## src/rtl/fpa_accumulator.sv

```systemverilog
// Sequential reduction stage that sums a valid/ready stream of floating-point
// numbers using an external combinational fpa adder.
module fpa_accumulator #(
  parameter int EXP_SIZE    = 8,
  parameter int MANTIS_SIZE = 23,
  parameter int CNT_WIDTH   = 16,
  localparam int W          = 1 + EXP_SIZE + MANTIS_SIZE
) (
  input  logic                 clk,
  input  logic                 rst,
  input  logic                 in_valid,
  output logic                 in_ready,
  input  logic [W-1:0]         in_data,
  input  logic                 in_last,
  output logic [W-1:0]         fpa_a,
  output logic [W-1:0]         fpa_b,
  input  logic [W-1:0]         fpa_result,
  output logic                 out_valid,
  input  logic                 out_ready,
  output logic [W-1:0]         out_sum,
  output logic [CNT_WIDTH-1:0] out_count,
  output logic [1:0]           dbg_state
);

  // Handshakes: a transfer happens on a rising edge where valid and ready are
  // both high; valid/data are held by the source until that edge.
  localparam logic [1:0] S_ACCEPT = 2'd0;
  localparam logic [1:0] S_ADD    = 2'd1;
  localparam logic [1:0] S_DONE   = 2'd2;

  localparam logic [CNT_WIDTH-1:0] CNT_MAX = {CNT_WIDTH{1'b1}};

  logic [1:0]           r_state;
  logic [W-1:0]         r_acc;
  logic [W-1:0]         r_op;
  logic                 r_last;
  logic [CNT_WIDTH-1:0] r_count;

  logic                 w_count_zero;
  logic                 w_count_sat;

  assign w_count_zero = (r_count == '0);
  assign w_count_sat  = (r_count == CNT_MAX);

  always_ff @(posedge clk) begin
    if (rst) begin
      r_state <= S_ACCEPT;
      r_acc   <= '0;
      r_op    <= '0;
      r_last  <= 1'b0;
      r_count <= '0;
    end else begin
      case (r_state)
        S_ACCEPT: begin
          if (in_valid) begin
            r_op    <= in_data;
            r_last  <= in_last;
            r_state <= S_ADD;
          end
        end
        S_ADD: begin
          // First element bypasses the adder so -0.0 survives untouched.
          if (w_count_zero) begin
            r_acc <= r_op;
          end else begin
            r_acc <= fpa_result;
          end
          if (!w_count_sat) begin
            r_count <= r_count + CNT_WIDTH'(1);
          end
          r_state <= r_last ? S_DONE : S_ACCEPT;
        end
        S_DONE: begin
          if (out_ready) begin
            r_acc   <= '0;
            r_count <= '0;
            r_state <= S_ACCEPT;
          end
        end
        default: begin
          r_state <= S_ACCEPT;
        end
      endcase
    end
  end

  assign in_ready  = (r_state == S_ACCEPT);
  assign out_valid = (r_state == S_DONE);
  assign fpa_a     = r_acc;
  assign fpa_b     = r_op;
  assign out_sum   = r_acc;
  assign out_count = r_count;
  assign dbg_state = r_state;

endmodule

```

## config.mk

```make
export PLATFORM = ihp-sg13g2
export DESIGN_NAME = fpa_accumulator
export DESIGN_NICKNAME = d
export VERILOG_FILES = /design/src/rtl/fpa_accumulator.sv
export SDC_FILE = /design/constraint.sdc
export NUM_CORES = 1
export LEC_CHECK = 0
export BUFFER_PORTS_ARGS = -buffer_cell sg13g2_buf_1
export CAP_MARGIN = 10
export CORE_UTILIZATION = 25
export DETAILED_ROUTE_END_ITERATION = 10
export GPL_ROUTABILITY_DRIVEN = 0
export PLACE_DENSITY = 0.54
export SLEW_MARGIN = 20
export SYNTH_ARGS = -nofsm -noshare
export SYNTH_HDL_FRONTEND = slang
export SYNTH_SLANG_ARGS = --single-unit
```

## constraint.sdc

```tcl
create_clock -name clk -period 1.5 [get_ports clk]
set_input_delay 0.3 -clock clk [delete_from_list [all_inputs] [get_ports clk]]
set_output_delay 0.3 -clock clk [all_outputs]
set_load 0.05 [all_outputs]
```

# ---- After elaboration in Yosys (flattened, before gate mapping)
# Index checks and enable logic that the tools add are counted.
dict set report totals {
  out_inout_bits 116
  elab_cells 29
  reg_bits 83
  in_bits 69
}
dict set report classes {
  n_reduce_logical 7
  mux 10
  n_eq_ne 6
  addsub 1
}
# operator n
set ops {}
lappend ops {{$mux W32} 2}
lappend ops {{$pmux W32 S2} 1}
lappend ops {{$mux W16} 2}
lappend ops {{$pmux W16 S2} 1}
lappend ops {{$add A16 B1 Y16 const B} 1}
lappend ops {{$eq A16 B16 Y1 const B} 1}
lappend ops {{$logic_not A16 Y1} 1}
lappend ops {{$mux W2} 3}
lappend ops {{$pmux W2 S3} 1}
lappend ops {{$reduce_and A2 Y1} 3}
lappend ops {{$ne A2 B2 Y1 const B} 2}
lappend ops {{$reduce_and A3 Y1} 1}
lappend ops {{$eq A2 B1 Y1 const B} 1}
lappend ops {{$eq A2 B2 Y1 const B} 1}
lappend ops {{$logic_not A2 Y1} 1}
lappend ops {{$ne A2 B1 Y1 const B} 1}
lappend ops {{$reduce_bool A2 Y1} 1}

# ---- Longest topological paths before layout
# Gate-level depths: netlist of run 1.
dict set report depth {
  ltp_word 3
  ltp_mapped 8
  ltp_nobuf 7
}

# ---- Least setup slack after synthesis of run 1
# Ideal clock, no wire load.
dict set report synth_timing {
  path_kind {reg-to-reg}
  start {register r_state[0] (netlist: dbg_state[0])}
  end {register r_op[23] (netlist: fpa_b[23])}
  stages_incl_launch_ff 7
  path_slack_ns 0.042
  setup_time_ns 0.126
  t_required_ns 1.374
  arrival_time_ns 1.332
  n_path_buf 2
  cell_sequence {dfrbpq_1 > nor2_1 > and2_1 > buf_1 > buf_1 > nand2_1 > a21oi_1}
}
dict set report synth_via {
  elab_chain_len 2
}
# element line
set synth_lines {}
lappend synth_lines {{from (decl)} 33} ;# logic [1:0] r_state;
lappend synth_lines {{from (signal assigned)} 71} ;# r_state <= r_last ? S_DONE : S_ACCEPT;
lappend synth_lines {{$logic_not A2 Y1} --}
lappend synth_lines {{named net in_ready} 12} ;# output logic in_ready,
lappend synth_lines {{$reduce_and A2 Y1 (no source line)} --}
lappend synth_lines {{to (signal assigned)} 56} ;# r_op <= in_data;
lappend synth_lines {{to (decl)} 35} ;# logic [W-1:0] r_op;
# The timed path passes the listed nets, and every way through them passes these cells.
# A chain may end at the register's enable or synchronous reset.

# ---- Worst setup path after layout of run 1
dict set report layout_timing {
  start {register r_count[8] (netlist: out_count[8])}
  end {register r_acc[14] (netlist: fpa_a[14])}
}
dict set report layout_via {
  elab_chain_len 3
}
# element line
set layout_lines {}
lappend layout_lines {{from (decl)} 37} ;# logic [CNT_WIDTH-1:0] r_count;
lappend layout_lines {{from (signal assigned)} 69} ;# r_count <= r_count + CNT_WIDTH'(1);
lappend layout_lines {{$logic_not A16 Y1} 42} ;# assign w_count_zero = (r_count == '0);
lappend layout_lines {{$mux W32} 63} ;# if (w_count_zero) begin
lappend layout_lines {{$pmux W32 S2} 53} ;# case (r_state)
lappend layout_lines {{to (signal assigned)} 64} ;# r_acc <= r_op;
lappend layout_lines {{to (signal assigned)} 66} ;# r_acc <= fpa_result;
lappend layout_lines {{to (decl)} 34} ;# logic [W-1:0] r_acc;
# No other way between the ends.

==> results of run 1 <==
==> power breakdown <==
part	internal (mW)	switching, mW
logic	0.202	0.417
clock network	1.62	0.759
registers	3.11	0.0418
==> registers in the layout, indices dropped and copies added (netlist names) <==
| register | count |
|---|---|
| fpa_a | 32 |
| fpa_b | 32 |
| dbg_state | 2 |
| r_last | 1 |
| out_count | 16 |
==> layer usage <==
metal,wire [um],up-vias,GRT usage (%)
Metal1,-,2053,-
Metal3,9530,12,10.5
Metal4,36,0,0
Metal5,0,-,0
Metal2,9860,1685,13.7
==> kinds of logic (layout without fill, tap and decap cells) <==
| group | after synthesis | after routing |
|---|---|---|
| buffers and inverters | 102 | 308 |
| muxes | 33 | 33 |
| other | 1 | 83 |
| and+or+nand+nor | 125 | 125 |
| DFF | 83 | 83 |
| AOI/OAI and AO/OA | 105 | 105 |
==> Yosys cell counts, types with 2 or more instances <==
library cell	instances
sg13g2_a221oi_1	2
sg13g2_dfrbpq_1	83
sg13g2_a21oi_2	2
sg13g2_buf_4	3
sg13g2_nand3_1	3
sg13g2_mux2_1	33
sg13g2_and2_1	3
sg13g2_buf_2	5
sg13g2_nor2_1	10
sg13g2_nor3_1	7
sg13g2_o21ai_1	9
sg13g2_a21o_2	2
sg13g2_a22oi_1	33
sg13g2_inv_1	42
sg13g2_nand3b_1	2
sg13g2_buf_8	3
sg13g2_a21o_1	2
sg13g2_a21oi_1	55
sg13g2_nand4_1	7
sg13g2_buf_1	49
sg13g2_and4_1	4
sg13g2_nor4_2	2
sg13g2_nand2_1	75
sg13g2_nand2b_1	3
sg13g2_nor4_1	4
==> cell type report <==
type	instances	area [um^2]
multi-input cells	263	2720
repair buffers	236	1800
fillers	1954	19200
flip-flops and latches	83	4070
inverters	42	229
clock buffers	17	749
clock inverters	13	70.8
tie cells	83	602
==> worst paths after layout <==
path,from,end,slack (ns),cells after the start
hold reg to reg,r_last$_SDFFE_PP0P_,r_last$_SDFFE_PP0P_,0.30,2
setup / recovery,out_count[8]$_SDFFE_PP0P_,fpa_a[14]$_SDFFE_PP0P_,0.14,8
setup reg to reg,out_count[8]$_SDFFE_PP0P_,fpa_a[14]$_SDFFE_PP0P_,0.14,8
hold / removal,in_data[0],fpa_b[0]$_SDFFE_PP0P_,0.17,3
==> worst max-delay path: cells and delay by family (launching register included) <==
kind / cells / cell delay [ns]
buffers and inverters: 4 / 0.43
AND/OR/NAND/NOR: 2 / 0.36
AO/OA/AOI/OAI: 1 / 0.07
multiplexers: 1 / 0.15
flip-flops: 1 / 0.22
==> repair_timing <==
item	4_1_cts	5_1_grt
setup buffers	0	1
gates resized for setup	0	0
endpoints found under the setup margin	0	20
==> results.toml, run 1 <==
[status]
outcome = "complete, but fails checks"
violations = "fanout limit"

[logic_synthesis]
synth_seq_cells = 83
synth-warning-count = 1
synth_comb_area_leader = "simple AND/OR/NAND/NOR gates"
synth.area.mux_share_pct = 7.95
number_of_library_cell_types_mapped_by_synthesis = 31
synthSimpleGateAreaFrac_pct = 14.2
xor_and_xnor_fraction_of_the_mapped_netlist_area_pct = 0
postSynthCellCount = 449
synth_flop_cell = "sg13g2_dfrbpq_1"
complex_gate_fraction_of_the_synthesized_area_pct = 14.0
yosysTopAreaCell = "sg13g2_dfrbpq_1"
yosysSeqAreaShare_pct = 54.0
synth_top_area_share_pct = 54.0
synthTopCellsByArea = "sg13g2_dfrbpq_1, sg13g2_mux2_1, sg13g2_nand2_1, sg13g2_a21oi_1, sg13g2_a22oi_1"
synthesis.area_per_instance_um2 = 16.8
syn_area_um2 = 7540

[timing]
worst_pin_slew_ns = 0.282
postLayoutSetupSlackWorst_ns = 0.137
worst_hold_slack_ns = 0.167
timing.final.hold_violations = 0
layout_worst_path_cycle_share_pct = 90.9
drv_fanout = 1
rsz_0062_raised_after_global_routing = "false"
normalized_max_slew_margin_pct = 88.7
fin_tns_setup_ns = 0
maxSlewViolCount = 0
timing.clock.skew_ns = 0.00233
max_freq_mhz = 734
setup_viol = 0
finalWorstPathRequiredPeriod_ns = 1.36

[routing]
routed_via_density = 5.09
vias = 3750
first_iter_violations = 188
detailed_route_wl_um = 19400
wl_per_cell_um = 26.4
drt_pre_antenna_iters = 4
postRouteAntennaNets = 0
drt_drc = 0

[global_routing]
grt_pass1_vias = 4068
overflow = 0
grt.total_usage_pct = 6.00
grt_max_degree = 17
number_of_antenna_violations_at_the_first_check_in_global_routing = 0
grt_pass1_wl_um = 29000

[worst_setup_path]
timing.critical_path.fanout_max = 8
cp_slowest_stage_delay_ns = 0.22
endpoint_kind = "flip-flop"
timing.critical_path.cells = "nor4_1 -> nand4_1 -> buf_2 -> buf_4 -> buf_2 -> mux2_1 -> a22oi_1 -> inv_1"
crit_slowest_cell = "sg13g2_dfrbpq_1"
worst_setup_path_start_kind = "flip-flop"
critical_path.most_common_cell = "sg13g2_buf_2"
worst-setup-path-type = "reg2reg"
worst-endpoint-arrival_ns = 1.54
crit_required_ns = 1.68

[cells_and_area]
share_of_cells_above_drive_strength_1_pct = 6.11
mostFrequentLayoutCell = "sg13g2_buf_1"
syn_to_final_growth_pct = 35.9
final_util_pct = 34.7
post-route-cell-area_um2 = 10200
layout.cells.non_filler = 737
most-common-layout-cells = "sg13g2_buf_1, sg13g2_dfrbpq_1, sg13g2_tiehi"
design.final.nets = 795
diodes = 0

[pwr]
peakVddDrop_mv = 5.83
leakage_power_nw = 1240
pwr_density_cell_nw_per_um2 = 601
post-layout-total-power_mw = 6.15

[clocking]
cts_buffer_depth = 2
cts-root-buf = "sg13g2_buf_8"
cts_inserted_buffers = 17
cts-htree-levels = 4
clock_sinks = 83
clock_tree_from_tritoncts = "done"
worst_skew_pair.late_latency_ns = 0.30
postCtsHoldBufs = 0
clk_pin_slew_ns = 0.03

[floorplanning]
n_tap_cell = 0
die_height_um = 209
dieArea_um2 = 43500
fp.dieW_um = 209
placeableCoreArea_um2 = 29500
pin_count = 185
floorplan.rows = 45
initial_utilization_pct = 25.6

[placement]
place.detailed.instances = 706
detailed_place.area_um2 = 9410
io_buffer_count = 184
pre_cts_ws_ns = 0.0353
detailed_place_hpwl_um = 15800

[flow_run]
max_cap_violations = 0

[worst_hold_path]
worst_hold_path_type = "in2reg"
Note: power is estimated with default switching activity, not from simulation.
==> run 2, diff against run 1 <==
==> constraint.sdc (replaced) <==
create_clock -name clk -period 1.7 [get_ports clk]
set_input_delay 0.34 -clock clk [delete_from_list [all_inputs] [get_ports clk]]
set_output_delay 0.34 -clock clk [all_outputs]
set_load 0.005 [all_outputs]
==> run 2 against run 1 <==
Against the previous run: the flow still finishes with violations (fanout limit); sequential power shrank 12%; fmax down 12%; final cell count is 0.41% lower.
==> results.toml, run 2 (synthesis results as in run 1) <==
[clocking]
cts_inserted_buffers = 17
postCtsHoldBufs = 0
cts_buffer_depth = 2
clock_tree_from_tritoncts = "done"
clock_sinks = 83
cts-root-buf = "sg13g2_buf_8"
cts-htree-levels = 4
post-cts-setup-buffer-count = 0
clk_pin_slew_ns = 0.03
worst_skew_pair.late_latency_ns = 0.30
cts_repair_resize_count = 0

[routing]
wl_metal3_um = 9410
wl_per_cell_um = 26.3
route.metal4.wl_um = 31
drt_drc = 0
detailed_route_wl_um = 19300
first_iter_violations = 123
postRouteAntennaNets = 0
wirelength_metal2_um = 9860
vias = 3671
drt_pre_antenna_iters = 4
routed_via_density = 5.00

[status]
violations = "fanout limit"
outcome = "complete, but fails checks"

[floorplanning]
fp.dieW_um = 209
floorplan.rows = 45
dieArea_um2 = 43500
initial_utilization_pct = 25.6
pin_count = 185
die_height_um = 209
placeableCoreArea_um2 = 29500
n_tap_cell = 0

[pwr]
internal-power_mw = 4.34
post-layout-total-power_mw = 5.25
clockPowerShare_pct = 40.1
pwr_density_cell_nw_per_um2 = 517
peakVddDrop_mv = 4.17
pwr-share-comb_pct = 7.0
netSwitchingFraction_pct = 17.4
power.share.sequential_pct = 52.8
total_switching_power_mw = 0.912
leakage_power_nw = 1240

[global_routing]
overflow = 0
grt_pass1_wl_um = 28500
grt.total_usage_pct = 6.00
grt_pass1_vias = 4030
grt_max_degree = 17
number_of_antenna_violations_at_the_first_check_in_global_routing = 0

[worst_hold_path]
worst_hold_path_type = "in2reg"
min_path_cells = 3

[worst_setup_path]
worstRegToRegCells = 7
crit_required_ns = 1.89
worst-endpoint-arrival_ns = 1.75
endpoint_kind = "flip-flop"
timing.critical_path.fanout_max = 8
worst-setup-path-type = "reg2reg"
worst_setup_path_start_kind = "flip-flop"

[timing]
worst_hold_slack_ns = 0.201
layout_worst_path_cycle_share_pct = 91.6
timing.clock.skew_ns = 0.00491
max_freq_mhz = 642
finalWorstPathRequiredPeriod_ns = 1.56
rsz_0062_raised_after_global_routing = "false"
maxSlewViolCount = 0
worst_pin_slew_ns = 0.296
timing.final.hold_violations = 0
normalized_max_slew_margin_pct = 88.2
postLayoutSetupSlackWorst_ns = 0.143
fin_tns_setup_ns = 0
drv_fanout = 1
setup_viol = 0

[flow_run]
max_cap_violations = 0

[cells_and_area]
diodes = 0
number_of_fill_cells_in_the_layout = 1981
seqCellArea_um2 = 4070
most-common-layout-cells = "sg13g2_buf_1, sg13g2_dfrbpq_1, sg13g2_tiehi"
share_of_cells_above_drive_strength_1_pct = 4.63
multi_input_area_um2 = 2720
design.final.nets = 792
syn_to_final_growth_pct = 34.9
layout.cells.non_filler = 734
mostFrequentLayoutCell = "sg13g2_buf_1"

[placement]
io_buffer_count = 184
pre_cts_ws_ns = 0.104
place.detailed.instances = 704
detailed_place_hpwl_um = 15600
## run 2: cell count changes in the layout (fill, tap and decap cells not counted), sizes merged
cell | previous run | this run
buf | 253 | 250
## run 2: area by class of cell
type                            count  area share (%)
Timing Repair Buffer              233            17.0
Sequential cell                    83            40.0
Clock buffer                       17            7.37
Inverter                           42            2.25
Multi-Input combinational cell    263            26.7
Tie cell                           83            5.93
Clock inverter                     13           0.696
## run 2: per-layer routing
layer,up-vias,part of all wire (%),GRT usage (%)
Metal3,6,49,10.5
Metal1,2048,-,-
Metal2,1617,51,13.8
Metal4,0,0.16,0
Metal5,-,0,0
## run 2: per-stage QoR
| stage | utilization, % | instance area, um^2 |
|---|---|---|
| floorplan | - | 8130 |
| global placement | 31.7 | 9350 |
| detailed placement | 31.7 | 9350 |
| CTS | 34.5 | 10200 |
| global route | 34.5 | 10200 |
| finish | 34.5 | 10200 |
## run 2: final timing paths
path	startpoint	to	slack, ns
hold reg to reg	r_last$_SDFFE_PP0P_	r_last$_SDFFE_PP0P_	0.31
setup / recovery	out_count[7]$_SDFFE_PP0P_	fpa_a[18]$_SDFFE_PP0P_	0.14
hold / removal	in_data[8]	fpa_b[8]$_SDFFE_PP0P_	0.20
setup reg to reg	out_count[7]$_SDFFE_PP0P_	fpa_a[18]$_SDFFE_PP0P_	0.14
## run 2: critical path, cell delays in order (launching register included)
cell             delay [ns]
sg13g2_dfrbpq_1        0.22
sg13g2_nor4_1          0.22
sg13g2_nand4_1         0.28
sg13g2_buf_2           0.22
sg13g2_buf_1           0.21
sg13g2_mux2_1          0.17
sg13g2_a22oi_1         0.09
sg13g2_inv_1           0.04
## run 2: power by group through the flow
| stage | logic, mW | registers, mW | clock network (mW) |
|---|---|---|---|
| final | 0.369 | 2.78 | 2.11 |
| after global placement | 0.375 | 2.80 | 0 |
| after global routing | 0.420 | 2.78 | 2.26 |
| after detailed placement | 0.376 | 2.80 | 0 |
| after CTS | 0.378 | 2.78 | 2.17 |
| after floorplan | 0.221 | 2.79 | 0 |
==> run 3, diff against run 2 <==
- BUFFER_PORTS_ARGS: -buffer_cell sg13g2_buf_1 -> -buffer_cell sg13g2_buf_2
==> run 3 against run 2 <==
Against the previous run: the run still ends with fanout limit unresolved; clock-buffer cell count stayed put; register-to-register slack better by 0.11 ns; combinational power rose by 10%; first-iteration DRC count decreased by 11%; critical path depth is 2 lower; non-clock buffer count is 1 lower; critical path type is now reg2out; core utilization is 1.1 points higher; power is 0.61% higher; via count is 1.1% higher; sequential cell count unchanged; clock power about the same.
==> results.toml, run 3 (synthesis results as in run 1) <==
[status]
outcome = "complete, but fails checks"
violations = "fanout limit"

[global_routing]
grt_pass1_wl_um = 28800
number_of_antenna_violations_at_the_first_check_in_global_routing = 0
grt_max_degree = 17
global_routing_usage_on_metal3_pct = 10.4
gr-usage-metal4_pct = 0
grt_busiest_layer = "Metal2"
grt.metal2_usage_pct = 13.7
grt_pass1_vias = 3935
grt.total_usage_pct = 5.95
overflow = 0

[clocking]
cts-htree-levels = 4
cts_inserted_buffers = 17
post-cts-setup-buffer-count = 0
postCtsHoldBufs = 0
cts-root-buf = "sg13g2_buf_8"
clock_tree_from_tritoncts = "done"
clk_pin_slew_ns = 0.03
cts_buffer_depth = 2
clock_sinks = 83
worst_skew_pair.late_latency_ns = 0.29
cts_repair_resize_count = 0

[placement]
detailed_place.area_um2 = 9660
detailed_place_hpwl_um = 15800
place.detailed.instances = 703
pre_cts_ws_ns = 0.235
io_buffer_count = 184

[flow_run]
max_cap_violations = 0

[pwr]
post-layout-total-power_mw = 5.28
pwr-share-comb_pct = 7.7
netSwitchingFraction_pct = 17.2
internal-power_mw = 4.37
total_switching_power_mw = 0.911
pwr_density_cell_nw_per_um2 = 504
power.share.sequential_pct = 52.6
clockPowerShare_pct = 39.8
leakage_power_nw = 1240
peakVddDrop_mv = 5.71

[cells_and_area]
layout.cells.non_filler = 733
syn_to_final_growth_pct = 39.1
design.final.nets = 791
diodes = 0
share_of_cells_above_drive_strength_1_pct = 30.0
most-common-layout-cells = "sg13g2_buf_2, sg13g2_dfrbpq_1, sg13g2_tiehi"
post-route-cell-area_um2 = 10500
mostFrequentLayoutCell = "sg13g2_buf_2"

[timing]
setup_viol = 0
maxSlewViolCount = 0
max_freq_mhz = 677
fin_tns_setup_ns = 0
timing.clock.skew_ns = 0.00205
postLayoutSetupSlackWorst_ns = 0.222
timing.final.hold_violations = 0
worst_pin_slew_ns = 0.270
layout_worst_path_cycle_share_pct = 87.0
normalized_max_slew_margin_pct = 89.2
drv_fanout = 1
finalWorstPathRequiredPeriod_ns = 1.48
rsz_0062_raised_after_global_routing = "false"

[worst_setup_path]
timing.critical_path.fanout_max = 8
crit-reg2reg-capture = "out_count[13]$_SDFFE_PP0P_"
rr_startpoint = "out_count[1]$_SDFFE_PP0P_"
ff2ff_setup_slack_ns = 0.25
cp-endpoint = "out_valid"
worst-setup-path-type = "reg2out"
worst-endpoint-arrival_ns = 1.14
crit_required_ns = 1.36
worst_setup_path_start_kind = "flip-flop"
worstRegToRegCells = 6
setup.worst_path.start = "dbg_state[0]$_SDFFE_PP0P_"
endpoint_kind = "output pin"

[floorplanning]
die_height_um = 209
pin_count = 185
placeableCoreArea_um2 = 29500
initial_utilization_pct = 25.6
fp.dieW_um = 209
floorplan.rows = 45
dieArea_um2 = 43500
n_tap_cell = 0

[routing]
vias = 3712
routed_via_density = 5.06
drt_pre_antenna_iters = 4
detailed_route_wl_um = 19600
postRouteAntennaNets = 0
first_iter_violations = 110
drt_drc = 0
wl_per_cell_um = 26.7

[worst_hold_path]
worst_hold_path_type = "in2reg"
-- run 3: cell count changes in the layout (fill, tap and decap cells not counted), sizes merged --
cell | before | now
buf | 250 | 249
-- run 3: through the flow --
step | hold WS (ns) | util, %
floorplan | 0.278 | -
global placement | 0.297 | 32.8
detailed placement | 0.297 | 32.8
CTS | 0.190 | 35.6
global route | 0.197 | 35.6
finish | 0.217 | 35.6
-- run 3: power groups by stage --
stage          sequential [mW]  clock [mW]  combinational [mW]
2_1_floorplan             2.79           0               0.221
3_3_place_gp              2.80           0               0.413
3_5_place_dp              2.80           0               0.412
4_1_cts                   2.78        2.15               0.413
5_1_grt                   2.78        2.24               0.454
6_report                  2.78        2.10               0.406
-- run 3: final cells by class --
| class | instances | area (um^2) |
|---|---|---|
| fillers | 1961 | 19000 |
| inverters | 42 | 229 |
| flip-flops and latches | 83 | 4070 |
| multi-input cells | 263 | 2720 |
| repair buffers | 232 | 2050 |
| clock buffers | 17 | 749 |
| tie cells | 83 | 602 |
| clock inverters | 13 | 70.8 |
-- run 3: layer usage --
metal	routed length, um	part of all wire, %
Metal5	0	0
Metal3	9340	48
Metal4	138	0.70
Metal2	10100	52
-- run 3: worst min-delay path by stage --
stage,start,end,slack (ns),depth (start not counted)
6_report,in_data[31],fpa_b[31]$_SDFFE_PP0P_,0.22,3
5_1_grt,in_data[31],fpa_b[31]$_SDFFE_PP0P_,0.20,3
4_1_cts,in_data[27],fpa_b[27]$_SDFFE_PP0P_,0.19,3
3_5_place_dp,r_last$_SDFFE_PP0P_,r_last$_SDFFE_PP0P_,0.30,2
3_3_place_gp,r_last$_SDFFE_PP0P_,r_last$_SDFFE_PP0P_,0.30,2
2_1_floorplan,r_last$_SDFFE_PP0P_,r_last$_SDFFE_PP0P_,0.28,2
-- run 3: critical path: stages, from the launching register on --
cell             delay (ns)
sg13g2_dfrbpq_1        0.17
sg13g2_inv_1           0.10
sg13g2_nand2_1         0.13
sg13g2_inv_1           0.12
sg13g2_buf_1           0.20
sg13g2_buf_2           0.13
